==> config.mk <==
export PLATFORM = ihp-sg13g2
export DESIGN_NAME = bht_writer
export DESIGN_NICKNAME = d
export VERILOG_FILES = /design/src/rtl/bht_writer.sv
export SDC_FILE = /design/constraint.sdc
export NUM_CORES = 1
export LEC_CHECK = 0
export ABC_CLOCK_PERIOD_IN_PS = 1150
export BUFFER_PORTS_ARGS = -buffer_cell sg13g2_buf_2
export CORE_MARGIN = 22
export CORE_UTILIZATION = 45
export DETAILED_ROUTE_END_ITERATION = 8
export PLACE_DENSITY = 0.81
export SYNTH_ARGS = -nofsm -noshare
export SYNTH_HDL_FRONTEND = slang
export SYNTH_SLANG_ARGS = --single-unit
==> constraint.sdc <==
create_clock -name CLK -period 1.15 [get_ports CLK]
set_clock_uncertainty 0.15 [all_clocks]
set_input_delay 0.115 -clock CLK [delete_from_list [all_inputs] [get_ports CLK]]
set_output_delay 0.115 -clock CLK [all_outputs]
set_load 0.02 [all_outputs]
==> src/rtl/bht_writer.sv <==
// Sole write port into the 64-entry, 4-way BHT: post-reset clear sweep, FIFO-replacement
// allocation and saturating counter updates. Define BHT_ALLOC_QUEUE_EN for a deferred-alloc queue.
module bht_writer #(
  parameter int unsigned ALLOC_Q_DEPTH = 2
) (
  input  logic        CLK,
  input  logic        rst,
  input  logic        id_alloc,
  input  logic        id_is_jump,
  input  logic [9:0]  id_PC,
  input  logic [9:0]  id_branchtarget,
  input  logic        exe_upd,
  input  logic [9:0]  exe_PC,
  input  logic [1:0]  exe_way,
  input  logic [18:0] exe_entry,
  input  logic        exe_taken,
  output logic        wr_en,
  output logic [5:0]  wr_index,
  output logic [18:0] wr_data,
  output logic        busy,
  output logic        alloc_drop
);

  typedef enum logic [0:0] {StSweep, StRun} state_e;

  state_e      state_q, state_d;
  logic        wr_en_q, wr_en_d;
  logic [5:0]  wr_index_q, wr_index_d;
  logic [18:0] wr_data_q, wr_data_d;
  logic        busy_q, busy_d;
  logic        alloc_drop_q, alloc_drop_d;
  logic [1:0]  fifo_ptr_q [16];
  logic [1:0]  fifo_ptr_d [16];

  // Only the set bits of the EXE PC select the entry; the tag comes from exe_entry.
  logic unused_exe_pc;
  assign unused_exe_pc = ^exe_PC[9:4];

  logic [1:0] exe_ctr;
  logic       exe_wr;

  always_comb begin
    exe_ctr = exe_entry[1:0];
    exe_wr  = 1'b0;
    if (exe_taken) begin
      if (exe_entry[1:0] != 2'b11) begin
        exe_ctr = exe_entry[1:0] + 2'd1;
        exe_wr  = exe_upd;
      end
    end else if (exe_entry[1:0] != 2'b00) begin
      exe_ctr = exe_entry[1:0] - 2'd1;
      exe_wr  = exe_upd;
    end
  end

`ifdef BHT_ALLOC_QUEUE_EN
  localparam int unsigned CntW = $clog2(ALLOC_Q_DEPTH + 1);

  logic [9:0]      q_pc_q  [ALLOC_Q_DEPTH];
  logic [9:0]      q_pc_d  [ALLOC_Q_DEPTH];
  logic [9:0]      q_tgt_q [ALLOC_Q_DEPTH];
  logic [9:0]      q_tgt_d [ALLOC_Q_DEPTH];
  logic            q_jmp_q [ALLOC_Q_DEPTH];
  logic            q_jmp_d [ALLOC_Q_DEPTH];
  logic [CntW-1:0] q_cnt_q, q_cnt_d;
  logic            q_dup;

  // A second allocation of a PC already waiting would create two entries with one tag.
  always_comb begin
    q_dup = 1'b0;
    for (int i = 0; i < ALLOC_Q_DEPTH; i++) begin
      if (CntW'(i) < q_cnt_q && q_pc_q[i] == id_PC) q_dup = 1'b1;
    end
  end
`else
  logic unused_depth;
  assign unused_depth = ^ALLOC_Q_DEPTH;
`endif

  logic       alloc_go;
  logic       alloc_jmp;
  logic [9:0] alloc_pc;
  logic [9:0] alloc_tgt;
  logic [3:0] alloc_set;

  always_comb begin
    state_d      = state_q;
    wr_en_d      = 1'b0;
    wr_index_d   = wr_index_q;
    wr_data_d    = '0;
    busy_d       = 1'b0;
    alloc_drop_d = 1'b0;
    fifo_ptr_d   = fifo_ptr_q;
    alloc_go     = 1'b0;
    alloc_jmp    = id_is_jump;
    alloc_pc     = id_PC;
    alloc_tgt    = id_branchtarget;
    alloc_set    = 4'd0;
`ifdef BHT_ALLOC_QUEUE_EN
    q_pc_d       = q_pc_q;
    q_tgt_d      = q_tgt_q;
    q_jmp_d      = q_jmp_q;
    q_cnt_d      = q_cnt_q;
`endif

    unique case (state_q)
      StSweep: begin
        if (wr_index_q == 6'd63) begin
          state_d = StRun;
        end else begin
          wr_en_d    = 1'b1;
          wr_index_d = wr_index_q + 6'd1;
          busy_d     = 1'b1;
        end
      end
      StRun: begin
        if (exe_wr) begin
          wr_en_d    = 1'b1;
          wr_index_d = {exe_PC[3:0], exe_way};
          wr_data_d  = {exe_entry[18:2], exe_ctr};
        end
`ifdef BHT_ALLOC_QUEUE_EN
        else if (q_cnt_q != '0) begin
          alloc_go  = 1'b1;
          alloc_pc  = q_pc_q[0];
          alloc_tgt = q_tgt_q[0];
          alloc_jmp = q_jmp_q[0];
          for (int i = 0; i < ALLOC_Q_DEPTH - 1; i++) begin
            q_pc_d[i]  = q_pc_q[i+1];
            q_tgt_d[i] = q_tgt_q[i+1];
            q_jmp_d[i] = q_jmp_q[i+1];
          end
          q_cnt_d = q_cnt_q - CntW'(1);
        end else if (id_alloc) begin
          alloc_go = 1'b1;
        end

        if (id_alloc && (exe_wr || q_cnt_q != '0) && !q_dup) begin
          if (q_cnt_q == CntW'(ALLOC_Q_DEPTH)) begin
            alloc_drop_d = 1'b1;
          end else begin
            for (int i = 0; i < ALLOC_Q_DEPTH; i++) begin
              if (CntW'(i) == q_cnt_d) begin
                q_pc_d[i]  = id_PC;
                q_tgt_d[i] = id_branchtarget;
                q_jmp_d[i] = id_is_jump;
              end
            end
            q_cnt_d = q_cnt_d + CntW'(1);
          end
        end
`else
        else if (id_alloc) begin
          alloc_go = 1'b1;
        end
        alloc_drop_d = id_alloc & exe_wr;
`endif

        // Pointer advances when the write issues, so queued entries take the way current then.
        if (alloc_go) begin
          alloc_set             = alloc_pc[3:0];
          wr_en_d               = 1'b1;
          wr_index_d            = {alloc_set, fifo_ptr_q[alloc_set]};
          wr_data_d             = {1'b1, alloc_pc[9:4], alloc_tgt, alloc_jmp ? 2'b11 : 2'b10};
          fifo_ptr_d[alloc_set] = fifo_ptr_q[alloc_set] + 2'd1;
        end
      end
      default: state_d = StSweep;
    endcase
  end

  always_ff @(posedge CLK) begin
    if (rst) begin
      state_q      <= StSweep;
      wr_en_q      <= 1'b1;
      wr_index_q   <= 6'd0;
      wr_data_q    <= '0;
      busy_q       <= 1'b1;
      alloc_drop_q <= 1'b0;
      fifo_ptr_q   <= '{default: 2'd0};
`ifdef BHT_ALLOC_QUEUE_EN
      q_cnt_q      <= '0;
`endif
    end else begin
      state_q      <= state_d;
      wr_en_q      <= wr_en_d;
      wr_index_q   <= wr_index_d;
      wr_data_q    <= wr_data_d;
      busy_q       <= busy_d;
      alloc_drop_q <= alloc_drop_d;
      fifo_ptr_q   <= fifo_ptr_d;
`ifdef BHT_ALLOC_QUEUE_EN
      q_cnt_q      <= q_cnt_d;
`endif
    end
  end

`ifdef BHT_ALLOC_QUEUE_EN
  // Payload needs no reset; occupancy alone marks entries live.
  always_ff @(posedge CLK) begin
    q_pc_q  <= q_pc_d;
    q_tgt_q <= q_tgt_d;
    q_jmp_q <= q_jmp_d;
  end
`endif

  assign wr_en      = wr_en_q;
  assign wr_index   = wr_index_q;
  assign wr_data    = wr_data_q;
  assign busy       = busy_q;
  assign alloc_drop = alloc_drop_q;

endmodule

# After elaboration in Yosys (flattened, before gate mapping)
# Cells that the tools add are included.
word_totals:
  reg_bits: 61
  latch_bits: 0
  ramBits: 0
  mem_bits_ro: 0
  input_bits: 57
  n_memories: 0
classes:
  addsub: 4
  n_mul: 0
  div_mod_pow: 0
  order_cmp: 2
  n_eq_ne: 4
  n_shift: 0
  muxes: 29
  bitwise: 3
  reduce_logical: 5
ops:
  columns: ["operator", "count"]
  rows:
  - ["19-bit 2-to-1 mux", 2]
  - ["32-bit bitwise mux", 1]
  - ["6-bit 2-to-1 mux", 3]
  - ["1-bit 2-to-1 mux", 13]
  - ["2-bit 2-to-1 mux", 6]
  - ["6-bit case mux with 2 select lines", 1]
  - ["2-bit binary-select mux with 4-bit select", 1]
  - ["2-bit demux with 4-bit select", 1]
  - ["6-bit by 1-bit adder with 6-bit output (second input constant)", 1]
  - ["6-bit equality test (second input constant)", 1]
  - ["5-bit greater-or-equal comparator (second input constant)", 1]
  - ["5-bit by 1-bit < comparator with 1-bit output (second input constant)", 1]
  - ["4-bit inverter with 5-bit output", 1]
  - ["2-bit by 1-bit adder with 2-bit output (second input constant)", 2]
  - ["2-bit inequality test (second input constant)", 2]
  - ["2-bit AND reduction", 2]
  - ["3-bit by 1-bit inequality test with 1-bit output (second input constant)", 1]
  - ["1-bit case mux with 2 select lines", 1]
  - ["2-bit nonzero test", 1]
  - ["2-bit OR reduction", 1]
  - ["2-bit by 1-bit subtractor with 2-bit output (second input constant)", 1]
  - ["1-bit bitwise AND", 1]
  - ["1-bit logical AND", 1]
  - ["1-bit inverter", 1]

# Longest topological paths before layout
# Gate-level depths: netlist of the first run.
logic_depth:
  word_depth: 7
  depth_mapped: 8
  ltp_nobuf: 5

# Worst setup path before layout of the first run
# No wires, ideal clock.
synth_path:
  path_type: "input-to-reg"
  startpoint: "input id_PC[1]"
  endpoint: "register fifo_ptr_q[17] (netlist name)"
  setup_time_ns: 0.117
  t_arrival_ns: 0.983
  setup_slack_ns: -0.100
  path_stages: 7
  n_path_buf: 2
  path_cell_list: "buf_16 buf_16 mux2_2 xor2_1 mux4_1 mux2_1 and2_1"
synth_via:
  elab_chain_cells: 6
synth_lines:
  columns: ["element", "line", "rtl"]
  rows:
  - ["start, declared", "10", "input logic [9:0] id_PC,"]
  - ["4-bit inverter with 5-bit output (not written as such) *", "165", "fifo_ptr_d[alloc_set] = fifo_ptr_q[alloc_set] + 2'd1;"]
  - ["2-bit binary-select mux with 4-bit select, or another cell as far along", "165", null]
  - ["2-bit 2-to-1 mux (not written as such) / 1-bit logical AND (equally long branches)", "165", null]
  - ["2-bit 2-to-1 mux (not written as such)", "165", null]
  - ["2-bit by 1-bit adder with 2-bit output / 2-bit demux with 4-bit select (equally long branches)", "165", null]
  - ["32-bit bitwise mux *", "165", null]
  - ["end signal, assigned", "191", "fifo_ptr_q <= fifo_ptr_d;"]
  - ["end, declared", "32", "logic [1:0] fifo_ptr_q [16];"]
# Mark *: on every way between the ends. The rest lies on a longest branch, timed or not. The select of a mux whose other input is x is not followed.
# A chain may end at the register's enable or synchronous reset.

# Worst setup path in the final report of the first run
layout_path:
  startpoint: "register state_q"
  endpoint: "register fifo_ptr_q[27] (netlist name)"
layout_via:
  elab_chain_cells: 1
layout_lines:
  columns: ["element", "line", "rtl"]
  rows:
  - ["start, declared", "26", "state_e state_q, state_d;"]
  - ["start signal, assigned", "174", "state_q <= StSweep;"]
  - ["start signal, assigned", "185", "state_q <= state_d;"]
  - ["2-bit AND reduction (no line)", null, null]
# Every way passes these cells.

==> metrics.csv, run 1 <==
stage,metric,value,unit
floorplan,dieArea,25950,µm²
hold_path,hp-class,in -> reg,
final_layout,multi_input_area,3119,µm²
clock_tree,clk_pin_slew,0.03,ns
drt,drc,0,
final_layout,final_common_cell,buf_2,
sta,min_period,1.307,ns
sta,period_share,1.136,
sta,whs,0.02366,ns
synthesis,netlist_area,6169,µm²
drt,via_count,3825,
synthesis,synth_mux_area_frac,0.1271,
synthesis,synth_comb_area_leader,simple AND/OR/NAND/NOR gates,
synthesis,yosys.cell_types.count,31,
place,io_buffers,78,
worst_setup_path,cp-end-kind,flip-flop,
sta,max_freq,765.3,MHz
synthesis,syn_avg_cell_area,17.48,µm²
synthesis,synth_compound_area_frac,0.1062,
sta,setup_viol,33,
power_and_ir_drop,power_frac_comb,0.088,
worst_setup_path,critPathLaunchType,flip-flop,
global_routing,grt_antenna_before_repair,0,
synthesis,netlist_instances,353,
place,dp_slack,-0.3506,ns
clock_tree,cts-root-buf,buf_4,
worst_setup_path,cp.required,1.22,ns
floorplan,core-area,13230,µm²
worst_setup_path,path_class,reg -> reg,
global_routing,first_global_vias,3635,
final_layout,synthToLayoutAreaGrowth,57.06,%
final_layout,final_cell_mix,"buf_2 (99), buf_1 (89), tiehi (61)",
sta,slew_violations,0,
job,maxCapViolCount,0,
floorplan,start_util,0.4664,
clock_tree,numCtsBuffers,17,
global_routing,grt.total_usage,0.08936,
final_layout,seq_area,3019,µm²
power_and_ir_drop,seqPwrFrac,0.554,
clock_tree,cts_buffer_depth,2,
place,hpwl,11410,µm
synthesis,yosysWarnings,1,
drt,via_per_inst,5.804,
clock_tree,cts.sinks,61,
global_routing,grt_first_pass_wirelength,25800,µm
place,gp_congestion,0.6031,
drt,drtAntennaViolNets,0,
sta,drv_fanout,1,
final_layout,nets,703,
power_and_ir_drop,ir_drop,0.01105,V
floorplan,taps,0,
sta,hold_viol,0,
power_and_ir_drop,power.internal,4280,µW
synthesis,synthSimpleGateAreaFrac,0.2050,
sta,relSlewSlack,0.9197,
floorplan,ioPinCount,85,
power_and_ir_drop,switching_share,0.1756,
drt,dr.pass1.iters,5,
clock_tree,tritoncts,built,
power_and_ir_drop,power_frac_clock,0.358,
synthesis,ys_ff_latch,61,
sta,worstMarginPinSlew,0.2012,ns
synthesis,ys.flop_type,dfrbpq_1,
worst_setup_path,crit_arrival,1.38,ns
drt,dr.first_iter.drc_count,286,
status,violations,"fanout limit, setup timing",
status,status,"complete, but fails checks",
power_and_ir_drop,p_leak,0.3101,µW
synthesis,seq_area_frac_synth,0.4844,
floorplan,rows,30,
synthesis,synth-xor-area-share,0.01882,
clock_tree,insertion_delay,0.33,ns
final_layout,antennaDiodeCount,0,
drt,totalWireLength,18210,µm
global_routing,grt_start_max_net_pins,17,
floorplan,die_w,161.1,µm
power_and_ir_drop,p_per_area,535.9,nW/µm²
drt,wl_per_cell,27.64,µm
power_and_ir_drop,p_switching,911.6,µW
sta,rsz0062_at_grt,yes,
sta,fin_setup_tns,-3.403,ns
final_layout,drive_gt1_frac,0.3354,
floorplan,die_h,161.1,µm
sta,setup_slack,-0.1567,ns
power_and_ir_drop,totalPowerFinal,5192,µW
final_layout,fillers,536,
global_routing,grt_remaining_overflow,0,
worst_setup_path,cp_max_fo,4,
clock_tree,htreeDepth,4,
[synth_stat cells (3+ instances only)]
library cell,number,share of area
dfrbpq_1,61,0.48
a21oi_1,40,0.059
nor3_1,32,0.047
nand2_1,27,0.032
nand3_1,25,0.037
o21ai_1,21,0.031
nor2_1,17,0.020
mux2_2,16,0.052
buf_1,15,0.018
and2_1,13,0.019
mux2_1,13,0.038
inv_1,11,0.0097
nor2b_1,9,0.013
xor2_1,8,0.019
mux4_1,6,0.037
or2_1,6,0.0088
a221oi_1,3,0.0071
a22oi_1,3,0.0053
and3_1,3,0.0062
buf_2,3,0.0044
buf_4,3,0.0071
nand2b_1,3,0.0044
nor4_1,3,0.0053
[sequential cells by signal (all words and copies together), names as in the netlist]
name        count
alloc_drop      1
busy            1
fifo_ptr_q     32
state_q         1
wr_data        19
wr_en           1
wr_index        6
[layout make-up]
| type | count | area share |
|---|---|---|
| inverter | 11 | 0.006367 |
| multi-input combinational | 256 | 0.3219 |
| clock inverter | 3 | 0.001685 |
| timing repair buffer | 238 | 0.2633 |
| tie | 61 | 0.04569 |
| sequential | 61 | 0.3116 |
| clock buffer | 29 | 0.04944 |
[worst max-delay path, cell delays in order (launching register included)]
cell and delay [ns]:
dfrbpq_2 0.19, buf_1 0.07, nand3b_1 0.11, or2_2 0.20, buf_1 0.10, nor3_2 0.11
mux2_1 0.19, and2_1 0.08
[kinds of logic after synthesis]
kind of cell | Yosys count
and+or+nand+nor | 144
AOI/OAI and AO/OA | 69
DFF | 61
muxes | 35
buffers and inverters | 35
xor gates and xnor gates | 8
other | 1
[routing by layer]
metal,GRT usage,wire length [µm]
Metal2,0.2431,9674
Metal3,0.1279,7355
Metal5,0,9
Metal4,0.0005281,1173
[power groups by stage]
stage | sequential [µW] | combinational, µW | clock, µW
final | 2880 | 457 | 1860
after global routing | 2870 | 487 | 1990
after CTS | 2870 | 424 | 1870
after detailed placement | 2900 | 330 | 0
after global placement | 2900 | 322 | 0
after floorplan | 2910 | 190 | 0
[final timing paths]
| path | from | slack (ns) | cells after the start | endpoint |
|---|---|---|---|---|
| worst min register to register | fifo_ptr_q[5]$_SDFFE_PP0P_ | 0.17 | 2 | fifo_ptr_q[5]$_SDFFE_PP0P_ |
| worst max register to register | state_q$_SDFF_PP0_ | -0.16 | 7 | fifo_ptr_q[27]$_SDFFE_PP0P_ |
| worst max-delay path | state_q$_SDFF_PP0_ | -0.16 | 7 | fifo_ptr_q[27]$_SDFFE_PP0P_ |
| worst min-delay path | exe_PC[2] | 0.02 | 5 | wr_index[4]$_SDFFE_PP0P_ |
[per-stage QoR]
step             util  cells  instance area (µm²)
6_report       0.7325    659                 9689
5_1_grt        0.7325    659                 9689
4_1_cts        0.7136    651                 9439
3_5_place_dp   0.6011    571                 7951
3_3_place_gp   0.6011    571                 7951
2_1_floorplan       -    413                 6672
[repair_timing]
item	4_1_cts	5_1_grt
endpoints found under the hold margin	26	0
hold buffers	42	0
gates resized for setup	44	46
pin swaps	5	12
endpoints found under the setup margin	51	54
setup buffers	7	9
Note: power is estimated with default switching activity, not from simulation.
==> run 2: changes to the inputs <==
==> constraint.sdc (replaced) <==
create_clock -name CLK -period 1.15 [get_ports CLK]
set_clock_uncertainty 0.15 [all_clocks]
set_input_delay 0.115 -clock CLK [delete_from_list [all_inputs] [get_ports CLK]]
set_output_delay 0.115 -clock CLK [all_outputs]
set_load 0.01 [all_outputs]
==> metrics.csv, run 2 (synthesis results as in run 1) <==
stage,metric,value,unit,change
worst_setup_path,cp-end-kind,flip-flop,,unchanged
worst_setup_path,crit_arrival,1.32,ns,was 1.38 ns
sta,rsz0062_at_grt,yes,,unchanged
sta,worstMarginPinSlew,0.2247,ns,was 0.2012 ns
power_and_ir_drop,p_per_area,520.3,nW/µm²,was 535.9 nW/µm²
power_and_ir_drop,switching_share,0.1663,,was 0.1756
drt,dr.first_iter.drc_count,291,,was 286
global_routing,grt_first_pass_wirelength,25320,µm,was 25800 µm
drt,wl_metal3,7046,µm,was 7355 µm
power_and_ir_drop,power_frac_comb,0.091,,was 0.088
power_and_ir_drop,seqPwrFrac,0.576,,was 0.554
floorplan,start_util,0.4664,,unchanged
drt,wl_per_cell,26.23,µm,was 27.64 µm
hold_path,hp-class,in -> reg,,unchanged
power_and_ir_drop,power.internal,4163,µW,was 4280 µW
final_layout,antennaDiodeCount,0,,unchanged
drt,totalWireLength,17200,µm,was 18210 µm
place,dp_slack,-0.2875,ns,was -0.3506 ns
global_routing,grt.total_usage,0.08714,,was 0.08936
floorplan,core-area,13230,µm²,unchanged
clock_tree,cts.sinks,61,,unchanged
sta,setup_viol,33,,unchanged
place,io_buffers,78,,unchanged
final_layout,fin_cells,656,,was 659
place,gp_congestion,0.6013,,was 0.6031
floorplan,ioPinCount,85,,unchanged
worst_setup_path,path_class,reg -> reg,,unchanged
worst_setup_path,cp_max_fo,4,,unchanged
clock_tree,insertion_delay,0.33,ns,about the same
clock_tree,tritoncts,built,,unchanged
clock_tree,htreeDepth,4,,unchanged
sta,max_freq,791.9,MHz,was 765.3 MHz
floorplan,die_h,161.1,µm,unchanged
hold_path,min_path_cells,6,,was 5
floorplan,die_w,161.1,µm,unchanged
worst_setup_path,reg2regPathDepth,6,,was 7
clock_tree,cts-root-buf,buf_4,,unchanged
global_routing,first_global_vias,3514,,was 3635
place,hpwl,11480,µm,was 11410 µm
final_layout,top_register,fifo_ptr_q,,unchanged
power_and_ir_drop,ir_drop,0.01373,V,was 0.01105 V
drt,drc,0,,unchanged
sta,hold_viol,0,,unchanged
worst_setup_path,r2r_start,state_q$_SDFF_PP0_,,unchanged
drt,drtAntennaViolNets,0,,unchanged
final_layout,multi_input_area,3112,µm²,was 3119 µm²
job,maxCapViolCount,0,,unchanged
clock_tree,cts_buffer_depth,2,,unchanged
global_routing,grt_start_max_net_pins,17,,unchanged
power_and_ir_drop,p_switching,830.3,µW,was 911.6 µW
worst_setup_path,critPathLaunchType,flip-flop,,unchanged
final_layout,final_util,0.7255,,was 0.7325
worst_setup_path,r2r_slack,-0.11,ns,was -0.16 ns
status,status,"complete, but fails checks",,unchanged
sta,relSlewSlack,0.9104,,was 0.9197
floorplan,rows,30,,unchanged
worst_setup_path,cpMaxStageDelayCell,dfrbpq_2,,was or2_2
worst_setup_path,cp.required,1.20,ns,was 1.22 ns
power_and_ir_drop,power_frac_clock,0.334,,was 0.358
drt,via_count,3716,,was 3825
final_layout,nets,712,,was 703
hold_path,whs_endpoint,wr_data[0]$_SDFF_PP0_,,was wr_index[4]$_SDFFE_PP0P_
drt,dr.pass1.iters,4,,was 5
hold_path,hp-start,exe_taken,,was exe_PC[2]
sta,min_period,1.263,ns,was 1.307 ns
final_layout,final_cell_mix,"buf_2 (94), buf_1 (94), tiehi (61)",,"was buf_2 (99), buf_1 (89), tiehi (61)"
final_layout,drive_gt1_frac,0.3140,,was 0.3354
power_and_ir_drop,p_leak,0.3119,µW,was 0.3101 µW
power_and_ir_drop,totalPowerFinal,4993,µW,was 5192 µW
worst_setup_path,crit_chain,nand3b_1 > nand2b_2 > buf_2 > nor3_2 > o21ai_1 > a21oi_2,,was buf_1 > nand3b_1 > or2_2 > buf_1 > nor3_2 > mux2_1 > and2_1
sta,setup_slack,-0.1128,ns,was -0.1567 ns
worst_setup_path,slowest_delay,0.19,ns,was 0.20 ns
drt,wl_metal2,9348,µm,was 9674 µm
final_layout,synthToLayoutAreaGrowth,55.56,%,was 57.06%
status,violations,"fanout limit, setup timing",,unchanged
worst_setup_path,reg2reg_to,fifo_ptr_q[6]$_SDFFE_PP0P_,,was fifo_ptr_q[27]$_SDFFE_PP0P_
floorplan,taps,0,,unchanged
clock_tree,numCtsBuffers,17,,unchanged
clock_tree,clk_pin_slew,0.03,ns,about the same
global_routing,grt_antenna_before_repair,0,,unchanged
sta,period_share,1.098,,was 1.136
final_layout,largest_reg_flops,32,,unchanged
global_routing,grt_remaining_overflow,0,,unchanged
floorplan,dieArea,25950,µm²,unchanged
final_layout,seq_area,3010,µm²,was 3019 µm²
drt,via_per_inst,5.665,,was 5.804
place,dp_cells,574,,was 571
drt,wl_metal4,810,µm,was 1173 µm
final_layout,fillers,552,,was 536
sta,slew_violations,0,,unchanged
sta,drv_fanout,1,,unchanged
run 2: cell count changes in the layout (fill, tap and decap cells not counted), sizes merged:
cell,before,now
dlygate4sd3,42,44
buf,225,220
run 2: layout make-up:
| type | instances | area share |
|---|---|---|
| Multi-Input combinational cell | 256 | 0.3243 |
| Sequential cell | 61 | 0.3137 |
| Timing Repair Buffer | 247 | 0.2670 |
| Tie cell | 61 | 0.04613 |
| Clock buffer | 17 | 0.04084 |
| Inverter | 11 | 0.006428 |
| Clock inverter | 3 | 0.001702 |
run 2: layer usage:
metal,part of all wire,global-route usage,vias to the layer above
Metal1,-,-,1843
Metal2,0.54,0.2392,1716
Metal3,0.41,0.1228,157
Metal5,0,0,-
Metal4,0.047,0.0008801,0
run 2: worst max-delay path, delay by kind of cell (launching register included):
family,cells,cell delay [ns]
flops,1,0.19
compound gates,2,0.22
simple gates,3,0.47
buf+inv,1,0.10
run 2: worst max-delay path by stage:
| stage | start | to | slack, ns | cells past startpoint |
|---|---|---|---|---|
| after floorplan | id_PC[1] | fifo_ptr_q[17]$_SDFFE_PP0P_ | -0.1 | 7 |
| after global placement | id_PC[1] | wr_index[0]$_SDFFE_PP0P_ | -0.22 | 8 |
| after detailed placement | id_PC[1] | fifo_ptr_q[6]$_SDFFE_PP0P_ | -0.29 | 7 |
| after CTS | state_q$_SDFF_PP0_ | fifo_ptr_q[31]$_SDFFE_PP0P_ | -0.10 | 6 |
| after global routing | state_q$_SDFF_PP0_ | fifo_ptr_q[6]$_SDFFE_PP0P_ | -0.17 | 6 |
| final | state_q$_SDFF_PP0_ | fifo_ptr_q[6]$_SDFFE_PP0P_ | -0.11 | 6 |
run 2: timing repair:
item                       4_1_cts  5_1_grt
hold endpoints to repair        28        0
hold buffers                    44        0
setup buffers                   13        5
pin swaps                       10       13
resized for setup               36       36
setup endpoints to repair       35       45
run 2: metrics by stage:
| stage | setup TNS [ns] | hold slack [ns] | area [µm²] |
|---|---|---|---|
| floorplan | -1.677 | 0.07076 | 6670 |
| global placement | -7.866 | 0.1320 | 7974 |
| detailed placement | -10.18 | 0.1361 | 7974 |
| CTS | -1.889 | 0.02042 | 9404 |
| global route | -3.687 | 0.04403 | 9596 |
| finish | -2.158 | 0.04120 | 9596 |
run 2: power by group through the flow:
| stage | combinational (µW) | sequential (µW) | clock, µW |
|---|---|---|---|
| floorplan | 190 | 2910 | 0 |
| global placement | 316 | 2900 | 0 |
| detailed placement | 326 | 2900 | 0 |
| CTS | 422 | 2870 | 1700 |
| global route | 480 | 2870 | 1790 |
| finish | 452 | 2870 | 1670 |
==> run 3: changes to the inputs <==
--- a/config.mk
+++ b/config.mk
@@ -5,12 +5,12 @@
 export SDC_FILE = /design/constraint.sdc
 export NUM_CORES = 1
 export LEC_CHECK = 0
-export ABC_CLOCK_PERIOD_IN_PS = 1150
+export ABC_CLOCK_PERIOD_IN_PS = 1300
 export BUFFER_PORTS_ARGS = -buffer_cell sg13g2_buf_2
 export CORE_MARGIN = 22
 export CORE_UTILIZATION = 45
 export DETAILED_ROUTE_END_ITERATION = 8
-export PLACE_DENSITY = 0.81
+export PLACE_DENSITY = 0.78
 export SYNTH_ARGS = -nofsm -noshare
 export SYNTH_HDL_FRONTEND = slang
 export SYNTH_SLANG_ARGS = --single-unit
==> constraint.sdc (replaced) <==
create_clock -name CLK -period 1.3 [get_ports CLK]
set_clock_uncertainty 0.15 [all_clocks]
set_input_delay 0.13 -clock CLK [delete_from_list [all_inputs] [get_ports CLK]]
set_output_delay 0.13 -clock CLK [all_outputs]
set_load 0.01 [all_outputs]
==> metrics.csv, run 3 (synthesis results as in run 1) <==
stage,metric,value,unit,change
power_and_ir_drop,p_switching,731.0,µW,was 830.3 µW
final_layout,top_register,fifo_ptr_q,,unchanged
final_layout,final_common_cell,buf_2,,
power_and_ir_drop,seqPwrFrac,0.575,,was 0.576
clock_tree,tritoncts,built,,unchanged
drt,dr.first_iter.drc_count,286,,was 291
final_layout,nets,671,,was 712
worst_setup_path,path_class,in -> reg,,was reg -> reg
clock_tree,cts_buffer_depth,2,,unchanged
worst_setup_path,slowest_delay,0.40,ns,was 0.19 ns
floorplan,ioPinCount,85,,unchanged
drt,drtAntennaViolNets,0,,unchanged
worst_setup_path,crit_chain,dlygate4sd3_1 > buf_4 > inv_1 > nand3_1 > dlygate4sd3_1 > o21ai_1 > a21oi_1 > nor2_1,,was nand3b_1 > nand2b_2 > buf_2 > nor3_2 > o21ai_1 > a21oi_2
sta,max_freq,783.0,MHz,
final_layout,antennaDiodeCount,0,,unchanged
sta,period_share,0.9824,,
worst_setup_path,crit_arrival,1.34,ns,was 1.32 ns
power_and_ir_drop,p_leak,0.3407,µW,was 0.3119 µW
drt,dr.pass1.iters,5,,was 4
sta,hold_viol,0,,unchanged
place,gp_congestion,0.5856,,was 0.6013
floorplan,dieArea,25950,µm²,unchanged
floorplan,die_h,161.1,µm,unchanged
final_layout,drive_gt1_frac,0.2553,,was 0.3140
clock_tree,cts.sinks,61,,unchanged
final_layout,final_util,0.6827,,was 0.7255
worst_setup_path,cpMaxStageDelayCell,dlygate4sd3_1,,was dfrbpq_2
hold_path,hp-class,in -> reg,,unchanged
floorplan,rows,30,,unchanged
status,violations,fanout limit,,"was fanout limit, setup timing"
global_routing,grt_start_max_net_pins,17,,unchanged
sta,slew_violations,0,,unchanged
clock_tree,htreeDepth,4,,unchanged
sta,rsz0062_at_grt,yes,,unchanged
floorplan,core-area,13230,µm²,unchanged
power_and_ir_drop,power_frac_comb,0.090,,was 0.091
final_layout,largest_reg_flops,32,,unchanged
drt,drc,0,,unchanged
worst_setup_path,crit_top_cell,dlygate4sd3_1,,
sta,setup_viol,0,,was 33
power_and_ir_drop,ir_drop,0.01811,V,was 0.01373 V
worst_setup_path,cp-end-kind,flip-flop,,unchanged
worst_setup_path,cp_max_fo,7,,was 4
worst_setup_path,critPathLaunchType,primary input,,was flip-flop
power_and_ir_drop,totalPowerFinal,4419,µW,was 4993 µW
sta,worstMarginPinSlew,0.2042,ns,was 0.2247 ns
clock_tree,clk_pin_slew,0.03,ns,about the same
global_routing,grt_remaining_overflow,0,,unchanged
floorplan,taps,0,,unchanged
global_routing,grt.total_usage,0.08313,,was 0.08714
worst_setup_path,cp.required,1.36,ns,was 1.20 ns
final_layout,synthToLayoutAreaGrowth,46.38,%,was 55.56%
clock_tree,cts-root-buf,buf_4,,unchanged
drt,via_count,3567,,was 3716
drt,via_per_inst,5.800,,was 5.665
global_routing,first_global_vias,3493,,was 3514
global_routing,grt_antenna_before_repair,0,,unchanged
sta,relSlewSlack,0.9185,,was 0.9104
power_and_ir_drop,power_frac_clock,0.335,,was 0.334
global_routing,grt_first_pass_wirelength,24160,µm,was 25320 µm
floorplan,start_util,0.4664,,unchanged
worst_setup_path,critPathTopFamily,buffers and inverters,,was simple AND/OR/NAND/NOR gates
floorplan,die_w,161.1,µm,unchanged
power_and_ir_drop,p_per_area,489.4,nW/µm²,was 520.3 nW/µm²
place,hpwl,11000,µm,was 11480 µm
power_and_ir_drop,switching_share,0.1654,,was 0.1663
drt,wl_per_cell,26.10,µm,was 26.23 µm
job,maxCapViolCount,0,,unchanged
final_layout,fillers,581,,was 552
clock_tree,numCtsBuffers,17,,unchanged
sta,drv_fanout,1,,unchanged
place,io_buffers,78,,unchanged
status,status,"complete, but fails checks",,unchanged
drt,totalWireLength,16050,µm,was 17200 µm
clock_tree,insertion_delay,0.33,ns,about the same
power_and_ir_drop,power.internal,3688,µW,was 4163 µW
worst_setup_path,path_buf_inv,4,,was 1
final_layout,final_cell_mix,"buf_2 (97), tiehi (61), dfrbpq_1 (57)",,"was buf_2 (94), buf_1 (94), tiehi (61)"
sta,min_period,1.277,ns,
-- run 3: layer usage --
metal / global-route usage / part of all wire / vias to the layer above / wire (µm)
Metal1: - / - / 1763 / -
Metal2: 0.2151 / 0.52 / 1649 / 8302
Metal3: 0.1276 / 0.43 / 155 / 6919
Metal4: 0.0001760 / 0.052 / 0 / 828
Metal5: 0 / 0 / - / 0
-- run 3: tightest hold or removal path, stage by stage --
cell,delay (ns)
buf_2,0.08
mux2_2,0.17
a21oi_1,0.07
-- run 3: final cells by class --
type	instances	area, µm²	area share
Sequential cell	61	2996	0.3317
Clock inverter	3	16.33	0.001808
Tie cell	61	442.7	0.04903
Clock buffer	17	391.9	0.04340
Multi-Input combinational cell	256	2885	0.3195
Timing Repair Buffer	206	2239	0.2479
Inverter	11	59.88	0.006630
-- run 3: timing repair --
| action | in CTS | in global routing |
|---|---|---|
| hold buffers | 45 | 3 |
| cloned | 0 | 0 |
| setup buffers | 0 | 4 |
| endpoints found under the setup margin | 2 | 44 |
| pin swaps | 0 | 5 |
| gates resized for setup | 1 | 23 |
| hold endpoints to repair | 34 | 3 |
-- run 3: path summary, 6_finish.rpt --
| check | start | endpoint | slack, ns | cells past startpoint |
|---|---|---|---|---|
| setup / recovery | exe_upd | wr_data[0]$_SDFF_PP0_ | 0.02 | 8 |
| hold reg to reg | fifo_ptr_q[15]$_SDFFE_PP0P_ | fifo_ptr_q[15]$_SDFFE_PP0P_ | 0.17 | 2 |
| setup reg to reg | fifo_ptr_q[8]$_SDFFE_PP0P_ | fifo_ptr_q[29]$_SDFFE_PP0P_ | 0.03 | 6 |
| hold / removal | id_PC[2] | fifo_ptr_q[12]$_SDFFE_PP0P_ | 0.01 | 3 |
-- run 3: through the flow --
step | TNS, ns | setup WS, ns | std cells | instance area (µm²) | hold WS [ns]
global route | -0.05687 | -0.02036 | 615 | 9030 | 0.01592
global placement | -2.474 | -0.1232 | 545 | 7726 | 0.1504
CTS | 0 | 0.003104 | 610 | 8871 | 0.007756
floorplan | 0 | 0.03535 | 413 | 6604 | 0.08576
finish | 0 | 0.02292 | 615 | 9030 | 0.01193
detailed placement | -4.012 | -0.1690 | 545 | 7726 | 0.1568
-- run 3: power groups by stage --
stage / clock, µW / combinational, µW / sequential, µW
2_1_floorplan: 0 / 165 / 2570
3_3_place_gp: 0 / 278 / 2570
3_5_place_dp: 0 / 285 / 2570
4_1_cts: 1500 / 368 / 2540
5_1_grt: 1590 / 424 / 2540
6_report: 1480 / 397 / 2540
